This design was run with a modified .lib file in place of the original IHP SG13G2 PDK's. Gate delays, capacitances and power were changed (see the excerpt below), so these are not the results of the original IHP SG13G2. The PDK's .lef, .gds and wire RC files are unchanged.

<file path="config.mk">
export PLATFORM = ihp-sg13g2
export DESIGN_NAME = alu_op_sequencer
export DESIGN_NICKNAME = d
export VERILOG_FILES = /design/src/rtl/alu_op_sequencer.sv
export SDC_FILE = /design/constraint.sdc
export NUM_CORES = 1
export LEC_CHECK = 0
export BUFFER_PORTS_ARGS = -buffer_cell sg13g2_buf_4
export CELL_PAD_IN_SITES_DETAIL_PLACEMENT = 1
export CELL_PAD_IN_SITES_GLOBAL_PLACEMENT = 1
export CORE_ASPECT_RATIO = 0.7
export CORE_MARGIN = 25
export CORE_UTILIZATION = 30
export DETAILED_ROUTE_END_ITERATION = 6
export LIB_FILES = /design/modified/sg13g2_stdcell_typ_1p20V_25C.lib
export PLACE_DENSITY = 0.71
export SLEW_MARGIN = 20
export SYNTH_ARGS = -nofsm -noshare
export SYNTH_HDL_FRONTEND = slang
export SYNTH_SLANG_ARGS = --single-unit
</file>
<file path="constraint.sdc">
create_clock -name clk -period 0.8 [get_ports clk]
set_input_delay 0.08 -clock clk [delete_from_list [all_inputs] [get_ports clk]]
set_output_delay 0.08 -clock clk [all_outputs]
set_load 0.01 [all_outputs]
</file>
<file path="src/rtl/alu_op_sequencer.sv">
// alu_op_sequencer: issue-side controller for the 4-bit combinational ALU.
// Snapshots operands at accept, lets the ALU settle for a cycle, then retires into regfile/flags.
module alu_op_sequencer #(
  parameter  int unsigned DATA_W = 4,
  parameter  int unsigned NREG   = 4,
  localparam int unsigned AW     = $clog2(NREG),
  localparam int unsigned OP_W   = 4
) (
  input  logic              clk,
  input  logic              rst_n,
  input  logic              instr_valid,
  output logic              instr_ready,
  input  logic [OP_W-1:0]   instr_op,
  input  logic              instr_ld,
  input  logic [AW-1:0]     instr_dst,
  input  logic [AW-1:0]     instr_sa,
  input  logic [AW-1:0]     instr_sb,
  input  logic              instr_imm_en,
  input  logic [DATA_W-1:0] instr_imm,
  output logic [DATA_W-1:0] alu_A,
  output logic [DATA_W-1:0] alu_B,
  output logic [OP_W-1:0]   alu_G_select,
  input  logic [DATA_W-1:0] alu_G,
  input  logic              alu_C,
  input  logic              alu_V,
  output logic              flag_C,
  output logic              flag_V,
  output logic              flag_Z,
  output logic              flag_N,
  output logic              done,
  output logic [DATA_W-1:0] result,
  input  logic [AW-1:0]     dbg_addr,
  output logic [DATA_W-1:0] dbg_data
);

  typedef enum logic [1:0] {
    S_IDLE    = 2'd0,
    S_DRIVE   = 2'd1,
    S_CAPTURE = 2'd2
  } state_e;

  typedef struct packed {
    logic              ld;
    logic [AW-1:0]     dst;
    logic [DATA_W-1:0] imm;
  } pend_t;

  typedef struct packed {
    logic c;
    logic v;
    logic z;
    logic n;
  } flags_t;

  state_e            state_q, state_d;
  pend_t             pend_q, pend_d;
  flags_t            flags_q, flags_d;
  logic [DATA_W-1:0] regs_q [NREG];
  logic [DATA_W-1:0] regs_d [NREG];
  logic [DATA_W-1:0] alu_a_q, alu_a_d;
  logic [DATA_W-1:0] alu_b_q, alu_b_d;
  logic [OP_W-1:0]   alu_sel_q, alu_sel_d;
  logic [DATA_W-1:0] result_q, result_d;
  logic              done_q, done_d;
  logic              accept_c;

  assign accept_c = instr_valid && (state_q == S_IDLE);

  // Next-state and datapath updates; operands are snapshotted at accept so dst may alias a source.
  always_comb begin
    state_d   = state_q;
    pend_d    = pend_q;
    flags_d   = flags_q;
    regs_d    = regs_q;
    alu_a_d   = alu_a_q;
    alu_b_d   = alu_b_q;
    alu_sel_d = alu_sel_q;
    result_d  = result_q;
    done_d    = 1'b0;
    unique case (state_q)
      S_IDLE: begin
        if (accept_c) begin
          state_d   = S_DRIVE;
          pend_d    = '{ld: instr_ld, dst: instr_dst, imm: instr_imm};
          alu_a_d   = regs_q[instr_sa];
          alu_b_d   = instr_imm_en ? instr_imm : regs_q[instr_sb];
          alu_sel_d = instr_op;
        end
      end
      S_DRIVE: state_d = S_CAPTURE;
      S_CAPTURE: begin
        state_d = S_IDLE;
        done_d  = 1'b1;
        if (pend_q.ld) begin
          regs_d[pend_q.dst] = pend_q.imm;
          result_d           = pend_q.imm;
        end else begin
          regs_d[pend_q.dst] = alu_G;
          result_d           = alu_G;
          flags_d            = '{c: alu_C, v: alu_V, z: (alu_G == '0), n: alu_G[DATA_W-1]};
        end
      end
      default: state_d = S_IDLE;
    endcase
  end

  // State register; reset aborts any in-flight instruction.
  always_ff @(posedge clk or negedge rst_n) begin
    if (!rst_n) begin
      state_q   <= S_IDLE;
      pend_q    <= '0;
      flags_q   <= '0;
      regs_q    <= '{default: '0};
      alu_a_q   <= '0;
      alu_b_q   <= '0;
      alu_sel_q <= '0;
      result_q  <= '0;
      done_q    <= 1'b0;
    end else begin
      state_q   <= state_d;
      pend_q    <= pend_d;
      flags_q   <= flags_d;
      regs_q    <= regs_d;
      alu_a_q   <= alu_a_d;
      alu_b_q   <= alu_b_d;
      alu_sel_q <= alu_sel_d;
      result_q  <= result_d;
      done_q    <= done_d;
    end
  end

  assign instr_ready  = (state_q == S_IDLE);
  assign alu_A        = alu_a_q;
  assign alu_B        = alu_b_q;
  assign alu_G_select = alu_sel_q;
  assign flag_C       = flags_q.c;
  assign flag_V       = flags_q.v;
  assign flag_Z       = flags_q.z;
  assign flag_N       = flags_q.n;
  assign done         = done_q;
  assign result       = result_q;
  assign dbg_data     = regs_q[dbg_addr];

endmodule
</file>
<file path="ihp-sg13g2_excerpts/config.mk">
# Excerpt of ihp-sg13g2/config.mk
# The design's config.mk overrides what is set with ?=.
export DONT_USE_CELLS += \
sg13g2_lgcp_1 \
sg13g2_sighold \
sg13g2_slgcp_1 \
sg13g2_dfrbp_2
export IO_PLACER_V ?= Metal2
export IO_PLACER_H ?= Metal3
export CORE_MARGIN ?= 17.5
export PLACE_DENSITY ?= 0.65
export MIN_ROUTING_LAYER    ?= Metal2
export MAX_ROUTING_LAYER    ?= Metal5
</file>
<file path="ihp-sg13g2_excerpts/tech.lef">
# Excerpt of ihp-sg13g2/lef/sg13g2_tech.lef
LAYER Metal2
  TYPE ROUTING ;
  DIRECTION VERTICAL ;
  PITCH 0.48 ;
  WIDTH 0.20 ;
END Metal2
LAYER Metal3
  TYPE ROUTING ;
  DIRECTION HORIZONTAL ;
  PITCH 0.42 ;
  WIDTH 0.20 ;
END Metal3
LAYER Metal4
  TYPE ROUTING ;
  DIRECTION VERTICAL ;
  PITCH 0.48 ;
  WIDTH 0.20 ;
END Metal4
LAYER Metal5
  TYPE ROUTING ;
  DIRECTION HORIZONTAL ;
  PITCH 0.42 ;
  WIDTH 0.20 ;
END Metal5
# Excerpt of ihp-sg13g2/lef/sg13g2_stdcell.lef
SITE CoreSite
  CLASS CORE ;
  SIZE 0.48 BY 3.78 ;
END CoreSite
</file>
<file path="ihp-sg13g2_excerpts/setRC.tcl">
# Excerpt of ihp-sg13g2/setRC.tcl
# Resistance in kohm and capacitance in pF, per um of wire. Final timing uses extracted values instead.
set_layer_rc -layer Metal2 -resistance 2.53519E-03 -capacitance 1.69121E-04
set_layer_rc -layer Metal3 -resistance 1.54329E-03 -capacitance 1.82832E-04
set_layer_rc -layer Metal4 -resistance 6.31424E-04 -capacitance 1.66454E-04
set_layer_rc -layer Metal5 -resistance 6.84051E-04 -capacitance 8.57431E-05
set_wire_rc -signal -resistance 2.07259E-03 -capacitance 1.73072E-04
set_wire_rc -clock -resistance 2.48603E-03 -capacitance 1.44812E-04
</file>
<file path="ihp-sg13g2_excerpts/modified/cells.lib">
/* modified .lib: these are not the original PDK's values */
/* An excerpt, not the whole library; the values are the modified ones that the flow read. It holds,
   for a selection of cell families, the type with the most total area after synthesis. It also
   covers part of the worst setup path after synthesis. Some of that path's arcs have their delay
   table, with only the index points near the path's slews and loads. Where several tables fit an
   arc's edges, the slowest sets its delay; tables that set no delay on this path are left out.
   Further tables are examples, with their first few index points only. Everything else is left out.
   */
/* /design/modified/sg13g2_stdcell_typ_1p20V_25C.lib (modified) */
library (sg13g2_stdcell_typ_1p20V_25C) {
  delay_model : table_lookup;
  capacitive_load_unit (1,pf);
  leakage_power_unit : "1pW";
  time_unit : "1ns";
  voltage_unit : "1V";
  input_threshold_pct_fall : 50;
  input_threshold_pct_rise : 50;
  nom_voltage : 1.2;
  output_threshold_pct_fall : 50;
  output_threshold_pct_rise : 50;
  slew_lower_threshold_pct_fall : 20;
  slew_lower_threshold_pct_rise : 20;
  slew_upper_threshold_pct_fall : 80;
  slew_upper_threshold_pct_rise : 80;
  power_lut_template (POWER_7x7ds1) {
    variable_1 : input_transition_time;
    variable_2 : total_output_net_capacitance;
  }
  lu_table_template (TIMING_DELAY_7x7ds1) {
    variable_1 : input_net_transition;
    variable_2 : total_output_net_capacitance;
  }
  power_lut_template (passive_POWER_7x1ds1) {
    variable_1 : input_transition_time;
  }
  cell (sg13g2_and3_1) {
    area : 12.7008;
    cell_leakage_power : 137.862;
    pin (X) {
      direction : "output";
      function : "(A*B*C)";
      max_capacitance : 0.3;
      timing () {
        related_pin : "A";
        timing_sense : positive_unate;
        timing_type : combinational;
        cell_rise (TIMING_DELAY_7x7ds1) {
          index_1 ("0.0186, 0.0966");
          index_2 ("0.001, 0.0234");
          values ( \
            "0.0575363, 0.105925", \
            "0.077888, 0.126604" \
          );
        }
      }
    }
    pin (A) {
      direction : "input";
      capacitance : 0.00185108;
      rise_capacitance : 0.00184588;
      fall_capacitance : 0.00185627;
    }
    pin (B) {
      direction : "input";
      capacitance : 0.00183552;
      rise_capacitance : 0.00186627;
      fall_capacitance : 0.00180477;
    }
    pin (C) {
      direction : "input";
      capacitance : 0.00184141;
      rise_capacitance : 0.00188093;
      fall_capacitance : 0.0018019;
    }
  }
  cell (sg13g2_buf_1) {
    area : 7.2576;
    cell_leakage_power : 136.793;
    pin (X) {
      direction : "output";
      function : "A";
      max_capacitance : 0.3;
      timing () {
        related_pin : "A";
        timing_sense : positive_unate;
        timing_type : combinational;
        cell_rise (TIMING_DELAY_7x7ds1) {
          index_1 ("0.0186, 0.0966, 0.174");
          index_2 ("0.001, 0.0234");
          values ( \
            "0.0427428, 0.0991709", \
            "0.0713579, 0.128336", \
            "0.0892577, 0.14687" \
          );
        }
      }
      internal_power () {
        related_pin : "A";
        rise_power (POWER_7x7ds1) {
          index_1 ("0.0186, 0.0966");
          index_2 ("0.001, 0.0234, 0.039");
          values ( \
            "0.00834305, 0.00894165, 0.00892628", \
            "0.00794685, 0.0084375, 0.00854963" \
          );
        }
      }
    }
    pin (A) {
      direction : "input";
      capacitance : 0.00239919;
      rise_capacitance : 0.00243029;
      fall_capacitance : 0.00236809;
    }
  }
  cell (sg13g2_dfrbpq_1) {
    area : 48.9888;
    cell_leakage_power : 689.197;
    pin (Q) {
      direction : "output";
      function : "IQ";
      max_capacitance : 0.3;
      timing () {
        related_pin : "CLK";
        timing_sense : non_unate;
        timing_type : rising_edge;
        cell_fall (TIMING_DELAY_7x7ds1) {
          index_1 ("0.0186, 0.0966");
          index_2 ("0.001, 0.0234");
          values ( \
            "0.0863996, 0.117106", \
            "0.107461, 0.138238" \
          );
        }
      }
    }
    pin (CLK) {
      direction : "input";
      capacitance : 0.00282507;
      rise_capacitance : 0.00302874;
      fall_capacitance : 0.00258746;
      internal_power () {
        rise_power (passive_POWER_7x1ds1) {
          index_1 ("0.0186, 0.0966");
          values ( \
            "0.0194424, 0.0187625" \
          );
        }
      }
    }
    pin (D) {
      direction : "input";
      capacitance : 0.00144801;
      rise_capacitance : 0.00143772;
      fall_capacitance : 0.00145831;
    }
    pin (RESET_B) {
      direction : "input";
      capacitance : 0.00518839;
      rise_capacitance : 0.00519852;
      fall_capacitance : 0.00517995;
    }
    ff (IQ,IQN) {
      clear : "RESET_B'";
      clocked_on : "CLK";
      next_state : "D";
    }
  }
  cell (sg13g2_inv_1) {
    area : 5.4432;
    cell_leakage_power : 92.6147;
    pin (Y) {
      direction : "output";
      function : "!(A)";
      max_capacitance : 0.3;
    }
    pin (A) {
      direction : "input";
      capacitance : 0.00289612;
      rise_capacitance : 0.00294839;
      fall_capacitance : 0.00284387;
    }
  }
  cell (sg13g2_inv_4) {
    area : 10.8864;
    pin (Y) {
      direction : "output";
      function : "!(A)";
      max_capacitance : 1.2;
      timing () {
        related_pin : "A";
        timing_sense : negative_unate;
        timing_type : combinational;
        cell_rise (TIMING_DELAY_7x7ds1) {
          index_1 ("0.0186, 0.0966");
          index_2 ("0.001, 0.0936, 0.156");
          values ( \
            "0.015039, 0.0759686, 0.115034", \
            "0.0279594, 0.114142, 0.154719" \
          );
        }
      }
    }
    pin (A) {
      direction : "input";
      capacitance : 0.0113333;
      rise_capacitance : 0.0115365;
      fall_capacitance : 0.01113;
    }
  }
  cell (sg13g2_mux2_1) {
    area : 18.144;
    cell_leakage_power : 253.729;
    pin (X) {
      direction : "output";
      function : "(!S*A0)+(S*A1)";
      max_capacitance : 0.3;
      timing () {
        related_pin : "S";
        timing_sense : negative_unate;
        timing_type : combinational;
        when : "(A0 * !A1)";
        cell_rise (TIMING_DELAY_7x7ds1) {
          index_1 ("0.174, 0.3294, 0.6408");
          index_2 ("0.001, 0.0234");
          values ( \
            "0.135658, 0.191114", \
            "0.159174, 0.214682", \
            "0.191693, 0.24739" \
          );
        }
      }
      internal_power () {
        related_pin : "S";
        rise_power (POWER_7x7ds1) {
          index_1 ("0.0186, 0.0966");
          index_2 ("0.001, 0.0234");
          values ( \
            "0.0145228, 0.0151318", \
            "0.0143767, 0.0149548" \
          );
        }
      }
    }
    pin (A0) {
      direction : "input";
      capacitance : 0.00280836;
      rise_capacitance : 0.00285124;
      fall_capacitance : 0.00276546;
    }
    pin (A1) {
      direction : "input";
      capacitance : 0.00291346;
      rise_capacitance : 0.00295617;
      fall_capacitance : 0.00287074;
    }
    pin (S) {
      direction : "input";
      capacitance : 0.00510081;
      rise_capacitance : 0.00514756;
      fall_capacitance : 0.00505407;
    }
  }
  cell (sg13g2_nand2b_2) {
    area : 14.5152;
    cell_leakage_power : 309.816;
    pin (Y) {
      direction : "output";
      function : "!(!A_N*B)";
      max_capacitance : 0.6;
    }
    pin (A_N) {
      direction : "input";
      capacitance : 0.0020677;
      rise_capacitance : 0.00209816;
      fall_capacitance : 0.00203724;
    }
    pin (B) {
      direction : "input";
      capacitance : 0.00527872;
      rise_capacitance : 0.00536588;
      fall_capacitance : 0.00519156;
    }
  }
  cell (sg13g2_nand3_1) {
    area : 9.072;
    pin (Y) {
      direction : "output";
      function : "!(A*B*C)";
      max_capacitance : 0.3;
      timing () {
        related_pin : "C";
        timing_sense : negative_unate;
        timing_type : combinational;
        cell_fall (TIMING_DELAY_7x7ds1) {
          index_1 ("0.0186, 0.0966, 0.174");
          index_2 ("0.001, 0.0234");
          values ( \
            "0.0542935, 0.182887", \
            "0.0787483, 0.212575", \
            "0.0948945, 0.237674" \
          );
        }
      }
    }
    pin (A) {
      direction : "input";
      capacitance : 0.00270698;
      rise_capacitance : 0.0027408;
      fall_capacitance : 0.00267317;
    }
    pin (B) {
      direction : "input";
      capacitance : 0.00282892;
      rise_capacitance : 0.00292802;
      fall_capacitance : 0.00272983;
    }
    pin (C) {
      direction : "input";
      capacitance : 0.00280042;
      rise_capacitance : 0.00291423;
      fall_capacitance : 0.0026866;
    }
  }
  cell (sg13g2_nor3_1) {
    area : 9.072;
    cell_leakage_power : 161.643;
    pin (Y) {
      direction : "output";
      function : "!(A+B+C)";
      max_capacitance : 0.3;
      timing () {
        related_pin : "A";
        timing_sense : negative_unate;
        timing_type : combinational;
        cell_rise (TIMING_DELAY_7x7ds1) {
          index_1 ("0.0186, 0.0966, 0.174");
          index_2 ("0.001, 0.0234");
          values ( \
            "0.0498983, 0.179141", \
            "0.066521, 0.19694", \
            "0.0766162, 0.211044" \
          );
        }
      }
    }
    pin (A) {
      direction : "input";
      capacitance : 0.00286043;
      rise_capacitance : 0.00282162;
      fall_capacitance : 0.00289923;
    }
    pin (B) {
      direction : "input";
      capacitance : 0.00287115;
      rise_capacitance : 0.00286202;
      fall_capacitance : 0.00288029;
    }
    pin (C) {
      direction : "input";
      capacitance : 0.00275382;
      rise_capacitance : 0.00282737;
      fall_capacitance : 0.00268027;
    }
  }
}
</file>
The following results are with the modified .lib, not the original.
Cells and area after synthesis, for the excerpt's cell types
Cells by type: dfrbpq_1 (number 46, total area 2253.5 sq um); mux2_1 (number 47, total area 852.8 sq um); buf_1 (number 5, total area 36.3 sq um); nor3_1 (number 2, total area 18.1 sq um); nand2b_2 (number 1, total area 14.5 sq um); and3_1 (number 1, total area 12.7 sq um); inv_1 (number 2, total area 10.9 sq um); inv_4 (number 1, total area 10.9 sq um); nand3_1 (number 1, total area 9.1 sq um); other types (7) (number 22, total area 587.9 sq um); total (number 128, total area 3806.6 sq um).

Cell delays on the worst setup path before layout
Ideal clock, no wire load.

Path type: reg-to-reg. Launch clock arrival: 0.0000 ns.

Arc by arc: dfrbpq_1 (pins CLK -> Q, edges rise -> fall, input transition 0.0000 ns, fanout 3, load 0.0071 pF, cell delay 0.0897 ns, arrival at the output 0.0897 ns); nand2b_2 (pins A_N -> Y, edges fall -> fall, input transition 0.0179 ns, fanout 4, load 0.0192 pF, cell delay 0.1189 ns, arrival at the output 0.2086 ns); inv_4 (pins A -> Y, edges fall -> rise, input transition 0.0674 ns, fanout 7, load 0.0268 pF, cell delay 0.0445 ns, arrival at the output 0.2531 ns); nand3_1 (pins C -> Y, edges rise -> fall, input transition 0.0384 ns, fanout 4, load 0.0202 pF, cell delay 0.1720 ns, arrival at the output 0.4251 ns); mux2_1 (pins S -> X, edges fall -> rise, input transition 0.1771 ns, fanout 1, load 0.0014 pF, cell delay 0.1372 ns, arrival at the output 0.5623 ns).

Data arrival time: 0.5623 ns. Data required time: 0.7350 ns. Slack: 0.1727 ns.

The following results are with the modified .lib, not the original.
==> run metrics <==
largest stage delay on the critical path ~0.20 ns; root buf cell buf_4; H-tree levels 3; vias in the first global route approximately 1500; Pleak about 0.94 uW; Clock Latency Late Sink 0.20 ns; Period Utilization, post-route 0.869; max-fanout violation count 0; Combinational Power Share 0.235; first-pass GRT wire length 11.5 mm; Post-Syn Instances 128; clk_skew between 0.004 and 0.005 ns; CTS Hold Bufs 0; Setup crit end kind register; Die Ht around 140 um; share of cells above drive strength 1 0.376; Post-CTS Setup Inserts 0; sequential power share 0.674; wire length on Metal2 3.54 mm; Iteration-0 DRC Markers 53; Slew @ Worst Pin slightly above 0.2 ns; Vias between 1000 and 1500; final core occ 0.392; FP Rows 24; Post-Route WL roughly 7.7 mm; IO Count 53; DR WL/cell roughly 40 um; CTS buffer count 9; Slew Limit Fails 0; Remaining DRCs 0; Worst EP arrival between 0.8 and 0.9 ns; Worst Path Required between 0.9 and 1 ns; Startpoint Class register; final hold vios 0; Sw Ratio 0.137; Max IR drop VDD 14.2 mV; Slowest cell on crit path nand3_1; Buffers on Ports 52; max cap viols 0; register area share after synthesis 0.592; initial antenna violation count 0; die width between 150 and 200 um; Initial Utilization 0.313; WHS approximately 0.031 ns; Sum Neg Setup Slack 0 ns; area grow syn2layout 25.1%; die area between 20000 and 30000 um^2; post-synthesis cell type count 16; crit path cell chain nand2b_2 > inv_4 > nand3_1 > mux2_1; Post-DP Area around 4600 um^2; crit path max fanout 7; Commonest cells post-synth mux2_1, dfrbpq_1, mux4_1; DP Worst Slack about 0.11 ns; PwrDens between 2000 and 3000 nW/um^2; hold wc startpoint instr_ld; Synth area leader dfrbpq_1; number of synthesized register bits 46; antenna-violating nets left 0; wire length on Metal4 15 um; crit path kind register to register; Final min period a little under 0.7 ns; RSZ-0062 raised after global routing false; gpl congestion about 0.55; synthesis warning total 1; CTS sink cnt 46; Total GRT Usage 0.0407; fin area 4760 um^2; first drt pass iteration count 4; Overflow after GRT 0; ys flop type dfrbpq_1; Avg Cell Area, Syn slightly below 30 um^2; Core Area ~12000 um^2; HP Class primary input to register; clock transition at the registers of the reported paths approximately 0.04 ns; TritonCTS clock tree done; Synth top area share 0.592; final setup fails 0; Avg Vias per Cell between 6 and 7; tap cell count 0; final net count between 200 and 250; Detail Placement HPWL roughly 6.4 mm; Metal3 routed WL between 4 and 5 mm; most common cell in the netlist mux2_1; reg2reg start state_q[0]; CP Launch Point state_q[0]; pin count of the biggest net entering global routing 9; clock share of power 0.091; post-CTS sizing 0; FMAX between 1000 and 1500 MHz; Sw Pwr around 1700 uW; worst rel slew slack 0.917; diodes inserted 0; ranking of synthesized cells by area dfrbpq_1, mux2_1, mux4_1, mux2_2, buf_1; cell internal pwr between 10000 and 15000 uW; status finished, final reports clean; Worst Setup Slack, final 0.105 ns; clk buf depth 2; Mapped Area roughly 3800 um^2; Mapped Nets about 160
cell usage in the layout (no fill, tap or decap), drive strengths merged:
cell type and count:
nor4 1, buf 73, nor2b 1, nand2b 1, nor2 2, mux4 12
mux2 51, nor3 2, and3 1, dfrbpq 46, inv 5, nand3 1
nand2 1
stage by stage:
step	total power, uW	instances
2_1_floorplan	9700	128
3_3_place_gp	11100	186
3_5_place_dp	11200	186
4_1_cts	12300	197
5_1_grt	12600	197
6_report	12100	197
sequential cells by signal (all words and copies together), names as in the netlist, 2 cells and up:
name	cells
regs_q	16
pend_q	7
result	4
alu_B	4
alu_A	4
alu_G_select	4
state_q	2
cells by family (layout without fill, tap and decap cells):
kind of cell           after synthesis  count (layout)  share of synthesized area
AND/OR/NAND/NOR                     10              10                     0.0253
multiplexers                        63              63                      0.365
buffers and inverters                9              78                     0.0176
flip-flops                          46              46                      0.592
final cells by class:
| type | instances | area [um^2] |
|---|---|---|
| Clock buffer | 9 | 131 |
| Clock inverter | 2 | 10.9 |
| Fill cell | 761 | 7390 |
| Inverter | 3 | 21.8 |
| Multi-Input combinational cell | 73 | 1490 |
| Sequential cell | 46 | 2250 |
| Timing Repair Buffer | 64 | 860 |
path summary, 6_finish.rpt:
check	end	slack, ns	cells after the start
min in group asynchronous	regs_q[4]	0.04	1
worst max register to register	regs_q[0]	0.11	4
worst min-delay path	pend_q[6]	0.03	2
worst min register to register	state_q[1]	0.15	1
worst max-delay path	regs_q[0]	0.11	4
max in group asynchronous	pend_q[4]	0.51	3
layer usage:
layer	track usage	part of all wire
Metal3	0.0792	0.54
Metal2	0.0836	0.46
Metal4	0	0.0019
Metal5	0	0
power by group through the flow:
stage	logic [uW]	clock network (uW)	registers (uW)
4_1_cts	2910	1140	8210
3_5_place_dp	2890	0	8270
6_report	2850	1100	8190
5_1_grt	3030	1240	8310
2_1_floorplan	1560	0	8140
3_3_place_gp	2890	0	8250
critical path, delay by kind of cell (launching register included):
kind / cells / cell delay, ns
buf+inv: 1 / 0.05
simple gates: 2 / 0.33
mux: 1 / 0.14
flops: 1 / 0.10
Power figures use the tool's default switching activity.
